--- src/rtl/forwarding_pkg.sv ---
// Shared definitions for operand forwarding. The pipeline control and the
// datapath muxes both use these select encodings and instruction field positions.
package forwarding_pkg;

  typedef enum logic [1:0] {
    FWD_MEM  = 2'b00,
    FWD_ALU  = 2'b01,
    FWD_RSVD = 2'b10,
    FWD_NONE = 2'b11
  } fwd_sel_e;

  typedef enum logic [1:0] {
    CLS_NONE = 2'b00,
    CLS_ALU  = 2'b01,
    CLS_LOAD = 2'b10
  } op_class_e;

  localparam int OPC_MSB = 15;
  localparam int OPC_LSB = 12;
  localparam int DST_MSB = 11;
  localparam int DST_LSB = 8;

  localparam logic [3:0] OPC_LOAD = 4'b1100;

  // Opcodes 0000-0111 write an ALU result; only 1100 writes load data.
  function automatic op_class_e decode_class(input logic [3:0] opc);
    op_class_e cls;
    cls = CLS_NONE;
    if (opc[3] == 1'b0) begin
      cls = CLS_ALU;
    end else if (opc == OPC_LOAD) begin
      cls = CLS_LOAD;
    end
    return cls;
  endfunction

endpackage

--- src/rtl/forwarding_fwd_compare.sv ---
// Forwarding select for one operand: compares its source address with the
// writeback destination and picks the source according to the writeback class.
module fwd_compare
  import forwarding_pkg::*;
(
  input  logic [3:0] src_addr,
  input  logic [3:0] dst_addr,
  input  op_class_e  op_class,
  output logic [1:0] sel
);

  // Register 0 is an ordinary register here; no zero-address exclusion.
  always_comb begin
    sel = FWD_NONE;
    if (src_addr == dst_addr) begin
      case (op_class)
        CLS_ALU:  sel = FWD_ALU;
        CLS_LOAD: sel = FWD_MEM;
        default:  sel = FWD_NONE;
      endcase
    end
  end

endmodule

--- src/rtl/forwarding.sv ---
// Operand forwarding unit: evaluates both execute-stage operands against the
// writeback instruction and registers the two mux selects.
module forwarding
  import forwarding_pkg::*;
(
  input  logic [3:0]  in_op1_buf2,
  input  logic [3:0]  in_op2_buf2,
  input  logic [15:0] in_alu_out_buf3,
  input  logic [15:0] in_cntrl_wb,
  output logic [1:0]  out_cntrl_m2,
  output logic [1:0]  out_cntrl_m3,
  input  logic        CLOCK,
  input  logic        in_rst
);

  op_class_e  wb_class;
  logic [3:0] wb_dst;
  logic [1:0] cmp_m2;
  logic [1:0] cmp_m3;
  logic [1:0] cntrl_m2_d, cntrl_m2_q;
  logic [1:0] cntrl_m3_d, cntrl_m3_q;

  assign wb_class = decode_class(in_cntrl_wb[OPC_MSB:OPC_LSB]);
  assign wb_dst   = in_cntrl_wb[DST_MSB:DST_LSB];

  fwd_compare u_cmp_m2 (
    .src_addr (in_op1_buf2),
    .dst_addr (wb_dst),
    .op_class (wb_class),
    .sel      (cmp_m2)
  );

  fwd_compare u_cmp_m3 (
    .src_addr (in_op2_buf2),
    .dst_addr (wb_dst),
    .op_class (wb_class),
    .sel      (cmp_m3)
  );

  always_comb begin
    cntrl_m2_d = cmp_m2;
    cntrl_m3_d = cmp_m3;
  end

  always_ff @(posedge CLOCK or posedge in_rst) begin
    if (in_rst) begin
      cntrl_m2_q <= FWD_NONE;
      cntrl_m3_q <= FWD_NONE;
    end else begin
      cntrl_m2_q <= cntrl_m2_d;
      cntrl_m3_q <= cntrl_m3_d;
    end
  end

  assign out_cntrl_m2 = cntrl_m2_q;
  assign out_cntrl_m3 = cntrl_m3_q;

  // The ALU result and the writeback source fields pass by for the datapath only.
  logic unused_inputs;
  assign unused_inputs = ^{in_alu_out_buf3, in_cntrl_wb[7:0]};

endmodule

--- config.mk ---
export PLATFORM = ihp-sg13g2
export DESIGN_NAME = forwarding
export DESIGN_NICKNAME = d
export VERILOG_FILES = /design/src/rtl/forwarding_pkg.sv /design/src/rtl/forwarding_fwd_compare.sv /design/src/rtl/forwarding.sv
export SDC_FILE = /design/constraint.sdc
export NUM_CORES = 1
export LEC_CHECK = 0
export BUFFER_PORTS_ARGS = -buffer_cell sg13g2_buf_2
export CORE_AREA = 18 18 81 84
export DETAILED_ROUTE_END_ITERATION = 8
export DIE_AREA = 0 0 99 102
export SYNTH_ARGS = -nofsm -noshare
export SYNTH_HDL_FRONTEND = slang
export SYNTH_SLANG_ARGS = --single-unit
--- constraint.sdc ---
create_clock -name CLOCK -period 1.28 [get_ports CLOCK]
set_clock_uncertainty 0.05 [all_clocks]
set_input_delay 0.192 -clock CLOCK [delete_from_list [all_inputs] [get_ports CLOCK]]
set_output_delay 0.192 -clock CLOCK [all_outputs]
set_load 0.01 [all_outputs]
==> PnR_summary.wiki, run 1 <==
{| class="wikitable"
! Metric !! Value
|-
| Initial DRC count || 10
|-
| Hold Vio Cnt, Final || 0
|-
| Standard cell core area || 4010 µm²
|-
| Clk root buf || sg13g2_buf_2
|-
| Total Neg Setup Slack || 0 ps
|-
| Via count of the first global-routing pass || 273
|-
| Crit path from || in_cntrl_wb[8]
|-
| Share of cells above drive strength 1 || 51.0%
|-
| Synthesized area per cell || 17.1 µm²
|-
| Number of tap cells inserted || 0
|-
| Sequential power share || 58.6%
|-
| CTS tree || built
|-
| Post-Syn Instances || 27
|-
| Switching fraction of total power || 16.9%
|-
| Number of vias in the routed layout || 213
|-
| TritonCTS Buffers || 3
|-
| Slew Limit Fails || 0
|-
| Areal power density over the cells || 433 nW/µm²
|-
| Number of nets produced by synthesis || 69
|-
| Pre-Repair DR Iteration Count || 2
|-
| Max-cap check violation count || 0
|-
| Count of antenna-violating nets left after detailed routing || 0
|-
| Leakage power || 0.209 µW
|-
| Hold Slack || 180 ps
|-
| Run status || finished clean
|-
| Transition at the pin with the smallest max-transition slack || 128 ps
|-
| Routability congestion estimate from global placement || 0.552
|-
| Final period utilization || 58.6%
|-
| Dpl hpwl || 1.00 mm
|-
| CP endpoint || out_cntrl_m2[0]
|-
| Crit-path max FO || 2
|-
| RSZ-0062 raised after global routing || false
|-
| Total routing usage reported by global routing || 1.68%
|-
| Combinational power share || 15.8%
|-
| Number of max-fanout violations in the final report || 0
|-
| Pin count of the biggest net entering global routing || 5
|-
| Seq cells post-synth || 4
|-
| Routed wire length || 1.11 mm
|-
| Internal power summed over all cells || 244 µW
|-
| Worst Setup End Kind || flip-flop
|-
| Maximum clock rate || 1330 MHz
|-
| Total Die Area || 10100 µm²
|-
| Total of hold buffers inserted after clock tree synthesis || 0
|-
| Number of I/O port buffers || 21
|-
| IO Pins || 46
|-
| Critical path class || in2reg
|-
| Leading cell type in the layout, fill and taps excluded || sg13g2_buf_2
|-
| Number of setup violations in the final report || 0
|-
| Slew headroom || 94.9%
|-
| Proportion of power drawn by the clock network || 25.6%
|-
| Master of the slowest instance on the critical path || sg13g2_and4_1
|-
| Diodes inserted || 0
|-
| Starting density of the core || 11.5%
|-
| NetSw || 49.7 µW
|-
| Shortest clock period the worst path allows after layout || 750 ps
|-
| Worst path required time || 1250 ps
|-
| Maximum level of the CTS H-tree || 1
|-
| Critical Path Start Type || input port
|-
| Sequential fraction of the synthesis area || 42.4%
|-
| Path category of the worst min-delay check || in2reg
|-
| Synthesis-to-finish area growth || 47.1%
|-
| Total gr overflow || 0
|-
| Die X-Extent || 99 µm
|-
| DRC errors left || 0
|-
| Yosys synthesis warning count || 1
|-
| Number of clock sinks seen by CTS || 4
|-
| Slowest stage delay, CP || 180 ps
|-
| Clock transition time at the flip-flop clock pins of the worst setup and hold paths || 30 ps
|-
| DIE HEIGHT || 102 µm
|-
| Count of different cell masters after synthesis || 9
|-
| Maximum buffer depth of the clock tree || 2
|-
| Most frequent cells in the layout || sg13g2_buf_2, sg13g2_xor2_1, sg13g2_inv_1
|-
| Post-synth design cell area || 463 µm²
|-
| Arr. time, crit path || 720 ps
|-
| Row count || 17
|-
| First-pass GRT wire length || 1.70 mm
|-
| Antenna violations before repair || 0
|-
| Average routed wire per standard cell || 21.8 µm
|-
| Cell Chain, Critical Path || buf_2 -> xor2_1 -> nor4_2 -> and4_1
|-
| Resized Gates After CTS || 0
|-
| Setup fix buffers added after clock tree synthesis || 0
|-
| Non-filler instance count after layout || 51
|-
| VDD IR-drop max || 0.264 mV
|-
| Via density || 4.18
|-
| # nets final || 95
|-
| Total instance count after detailed placement || 48
|}
-- registers in the layout, summed over array words and instances, names as in the netlist --
signal        count
out_cntrl_m2      2
out_cntrl_m3      2
-- stage by stage --
| step | power (µW) | util (%) | area (µm²) | worst slack (ps) |
|---|---|---|---|---|
| after floorplan | 196 | - | 463 | 505 |
| after CTS | 298 | 17.0 | 680 | 519 |
| final | 294 | 17.0 | 680 | 530 |
| after global routing | 308 | 17.0 | 680 | 478 |
| after detailed placement | 221 | 16.3 | 653 | 378 |
| after global placement | 220 | 16.3 | 653 | 368 |
-- metal layers --
layer / vias up / GRT usage, % / wire length (µm)
Metal2: 77 / 3.86 / 549
Metal3: 0 / 2.94 / 563
Metal4: 0 / 0 / 0
Metal5: - / 0 / 0
Metal1: 136 / - / -
-- power groups by stage --
stage	sequential, µW	clock [µW]	combinational [µW]
2_1_floorplan	174	0	21.6
3_3_place_gp	174	0	45.7
3_5_place_dp	174	0	47.1
4_1_cts	172	78.3	47.2
5_1_grt	172	84.1	51.7
6_report	173	75.3	46.5
-- area by class of cell --
cell class / instances / area [µm²]
inverter: 6 / 32.7
clock buffer: 3 / 27.2
multi-input combinational: 17 / 234
fill: 302 / 3330
timing repair buffer: 21 / 191
sequential: 4 / 196
-- cell usage after synthesis --
master | count | share of area, %
sg13g2_and2_1 | 2 | 3.9
sg13g2_and4_1 | 2 | 6.3
sg13g2_dfrbpq_1 | 4 | 42
sg13g2_inv_1 | 6 | 7.1
sg13g2_nand2b_1 | 1 | 2.0
sg13g2_nor2b_1 | 1 | 2.0
sg13g2_nor4_2 | 2 | 9.4
sg13g2_o21ai_1 | 1 | 2.0
sg13g2_xor2_1 | 8 | 25
-- worst max-delay path: cells and delay by family --
family / cells / cell delay, ps
AND/OR/NAND/NOR: 2 / 350
buffers and inverters: 1 / 70
XOR/XNOR: 1 / 110
-- cell families after synthesis --
kind of cell	after synthesis	synth area share, %
xor gates and xnor gates	8	25.1
AOI/OAI and AO/OA	1	1.96
buffers and inverters	6	7.06
and+or+nand+nor	8	23.5
DFF	4	42.4
-- how the worst min path moves through the flow --
stage	from	endpoint	slack, ps	depth (start not counted)
final	in_cntrl_wb[15]	out_cntrl_m2[0]	180	2
after global routing	in_cntrl_wb[15]	out_cntrl_m2[0]	180	2
after CTS	in_cntrl_wb[15]	out_cntrl_m2[0]	180	2
after detailed placement	in_cntrl_wb[15]	out_cntrl_m2[0]	320	2
after global placement	in_cntrl_wb[15]	out_cntrl_m2[0]	320	2
after floorplan	in_cntrl_wb[15]	out_cntrl_m2[0]	240	1
Power figures use the tool's default switching activity.
==> run 2, diff against run 1 <==
--- a/config.mk
+++ b/config.mk
@@ -5,6 +5,7 @@
 export SDC_FILE = /design/constraint.sdc
 export NUM_CORES = 1
 export LEC_CHECK = 0
+export ABC_AREA = 1
 export BUFFER_PORTS_ARGS = -buffer_cell sg13g2_buf_2
 export CORE_AREA = 18 18 81 84
 export DETAILED_ROUTE_END_ITERATION = 8
==> constraint.sdc (replaced) <==
create_clock -name CLOCK -period 0.8 [get_ports CLOCK]
set_clock_uncertainty 0.05 [all_clocks]
set_input_delay 0.12 -clock CLOCK [delete_from_list [all_inputs] [get_ports CLOCK]]
set_output_delay 0.12 -clock CLOCK [all_outputs]
set_load 0.01 [all_outputs]
==> run 2 against run 1 <==
Compared with the run above: utilization down 0.59 points; synthesized cell count grew 7.4%; clock-buffer cell count unchanged; non-clock buffer count unchanged; synthesized area is 5.1% lower; cell area fell by 3.5%; total power is 59% higher; first-iteration DRC count up 80%; sequential power is 60% higher; combinational power increased by 55%; critical path type is now reg2out; largest cell class unchanged.
==> PnR_summary.wiki, run 2 <==
{| class="wikitable"
! Metric !! Value
|-
| Leading cell type in the layout, fill and taps excluded || sg13g2_buf_2
|-
| # nets final || 97 (+2.1%)
|-
| Starting density of the core || 11.0% (-0.59 points)
|-
| CTS tree || built
|-
| Via density || 4.57 (+9.3%)
|-
| Maximum level of the CTS H-tree || 1 (unchanged)
|-
| Hold Vio Cnt, Final || 0 (unchanged)
|-
| Arr. time, crit path || 410 ps (-310 ps)
|-
| Worst hold path stage count || 3 (+1)
|-
| Run status || finished clean
|-
| Clk root buf || sg13g2_buf_2
|-
| Number of setup violations in the final report || 0 (unchanged)
|-
| Number of max-fanout violations in the final report || 0 (unchanged)
|-
| DIE HEIGHT || 102 µm (unchanged)
|-
| Internal power summed over all cells || 389 µW (+59%)
|-
| Share of cells above drive strength 1 || 47.2% (-3.8 points)
|-
| Sequential power share || 58.8% (+0.2 points)
|-
| Antenna violations before repair || 0 (unchanged)
|-
| Total routing usage reported by global routing || 1.89% (+0.21 points)
|-
| Count of antenna-violating nets left after detailed routing || 0 (unchanged)
|-
| Combinational power share || 15.4% (-0.4 points)
|-
| Pre-Repair DR Iteration Count || 2 (unchanged)
|-
| Area fraction of the dominant cell type after synthesis || 44.6% (+2.3 points)
|-
| Max-cap check violation count || 0 (unchanged)
|-
| Switching fraction of total power || 17.0% (+0.12 points)
|-
| Non-filler instance count after layout || 53 (+3.9%)
|-
| Maximum clock rate || 1710 MHz
|-
| Final period utilization || 73.1%
|-
| Worst path required time || 630 ps (-620 ps)
|-
| Yosys synthesis warning count || 1 (unchanged)
|-
| Synthesis-to-finish area growth || 49.6%
|-
| Biggest area contributors in the synthesized netlist || sg13g2_dfrbpq_1, sg13g2_xnor2_1, sg13g2_nor3_1
|-
| Worst-case hold path end point || out_cntrl_m2[0]
|-
| Area of all placed cells without fillers || 657 µm² (-3.5%)
|-
| Shortest clock period the worst path allows after layout || 585 ps
|-
| Clock transition time at the flip-flop clock pins of the worst setup and hold paths || 30 ps (about the same)
|-
| Hold Slack || 130 ps (-50.8 ps)
|-
| Count of different cell masters after synthesis || 8 (-1)
|-
| Post-Syn Instances || 29 (+7.4%)
|-
| Proportion of power drawn by the clock network || 25.8% (+0.2 points)
|-
| NetSw || 79.8 µW (+61%)
|-
| Average routed wire per standard cell || 21.4 µm (-2.1%)
|-
| Initial DRC count || 18 (+8)
|-
| Transition at the pin with the smallest max-transition slack || 118 ps (-9.88 ps)
|-
| Total Die Area || 10100 µm² (unchanged)
|-
| Number of nets produced by synthesis || 71 (+2.9%)
|-
| Finished Core Util || 16.4% (-0.59 points)
|-
| Commonest cells in the synthesized netlist || sg13g2_xnor2_1, sg13g2_inv_1, sg13g2_dfrbpq_1, sg13g2_nand2_1, sg13g2_nor3_1
|-
| Total cell area at the placement stage || 630 µm² (-3.6%)
|-
| Post-synth design cell area || 439 µm² (-5.1%)
|-
| Critical path class || reg2out
|-
| Fillers || 304 (+0.66%)
|-
| Cell with the most instances after synthesis || sg13g2_xnor2_1
|-
| DRC errors left || 0 (unchanged)
|-
| Total gr overflow || 0 (unchanged)
|-
| Most frequent cells in the layout || sg13g2_buf_2, sg13g2_xnor2_1, sg13g2_inv_1
|-
| Slew headroom || 95.3% (+0.39 points)
|-
| TritonCTS Buffers || 3 (unchanged)
|-
| Sequential fraction of the synthesis area || 44.6% (+2.3 points)
|-
| Die X-Extent || 99 µm (unchanged)
|-
| First-pass GRT wire length || 1.86 mm (+9.7%)
|-
| Number of clock sinks seen by CTS || 4 (unchanged)
|-
| Routability congestion estimate from global placement || 0.540 (-2.3%)
|-
| Setup fix buffers added after clock tree synthesis || 0 (unchanged)
|-
| Routed wire length || 1.13 mm (+1.7%)
|-
| Number of vias in the routed layout || 242 (+14%)
|-
| Diodes inserted || 0 (unchanged)
|-
| Total of hold buffers inserted after clock tree synthesis || 0 (unchanged)
|-
| Slew Limit Fails || 0 (unchanged)
|-
| Areal power density over the cells || 714 nW/µm² (+65%)
|-
| Resized Gates After CTS || 0 (unchanged)
|-
| Total instance count after detailed placement || 50 (+4.2%)
|-
| Pin count of the biggest net entering global routing || 5 (unchanged)
|-
| Crit-path max FO || 1 (-1)
|-
| Row count || 17 (unchanged)
|-
| Worst hold path startpoint || in_cntrl_wb[15]
|-
| Worst Setup End Kind || output pin
|-
| RSZ-0062 raised after global routing || false
|-
| Critical Path Start Type || flip-flop
|-
| Synthesized area per cell || 15.1 µm² (-12%)
|-
| Primary flip-flop cell chosen by synthesis mapping || sg13g2_dfrbpq_1
|-
| Seq cells post-synth || 4 (unchanged)
|-
| Leakage power || 0.211 µW (+0.86%)
|-
| VDD IR-drop max || 0.757 mV (+190%)
|-
| Synth area leader || sg13g2_dfrbpq_1
|-
| Number of tap cells inserted || 0 (unchanged)
|-
| IO Pins || 46 (unchanged)
|-
| Number of I/O port buffers || 21 (unchanged)
|-
| Standard cell core area || 4010 µm² (unchanged)
|-
| Path category of the worst min-delay check || in2reg
|-
| Via count of the first global-routing pass || 291 (+6.6%)
|-
| Total Neg Setup Slack || 0 ps (unchanged)
|-
| Maximum buffer depth of the clock tree || 2 (unchanged)
|}
## run 2: through the flow
stage	setup WS, ps	total power [µW]
finish	215	469
CTS	207	474
detailed placement	112	351
floorplan	270	311
global route	168	500
global placement	129	348
## run 2: worst max path at each step
stage,from,endpoint,slack (ps)
floorplan,in_cntrl_wb[12],out_cntrl_m2[0],270
global placement,in_cntrl_wb[8],out_cntrl_m2[1],130
detailed placement,in_cntrl_wb[8],out_cntrl_m3[0],110
CTS,out_cntrl_m2[1],out_cntrl_m2[1],210
global route,out_cntrl_m3[1],out_cntrl_m3[1],170
finish,out_cntrl_m2[1],out_cntrl_m2[1],220
## run 2: area by class of cell
cell class	instances	area, µm²	share of cell area [%]
Multi-Input combinational cell	19	210	32.0
Inverter	6	32.7	4.97
Clock buffer	3	27.2	4.14
Timing Repair Buffer	21	191	29.0
Sequential cell	4	196	29.8
## run 2: logic make-up (layout without fill, tap and decap cells)
logic type	after synthesis	count (layout)	share of synthesized area [%]
AND/OR/NAND/NOR	10	10	19.4
XOR/XNOR	8	8	26.4
buffers and inverters	6	30	7.44
flip-flops	4	4	44.6
AO/OA/AOI/OAI	1	1	2.07
## run 2: power groups by stage
stage	combinational [µW]	clock [µW]	sequential, µW
after floorplan	32.1	0	278
after global placement	69.9	0	279
after detailed placement	72.3	0	279
after CTS	72.4	125	276
after global routing	82.3	141	276
final	72.2	121	276
## run 2: critical path: stages, from the launching register on
cell	delay, ps
sg13g2_dfrbpq_1	170
sg13g2_inv_1	30
sg13g2_buf_2	80
## run 2: metal layers
metal   part of all wire [%]  up-vias  wire length, µm  GRT usage [%]
Metal1                     -      139                -              -
Metal2                    34      103              389           3.76
Metal3                    66        0              743           3.75
Metal4                     0        0                0              0
Metal5                     0        -                0              0
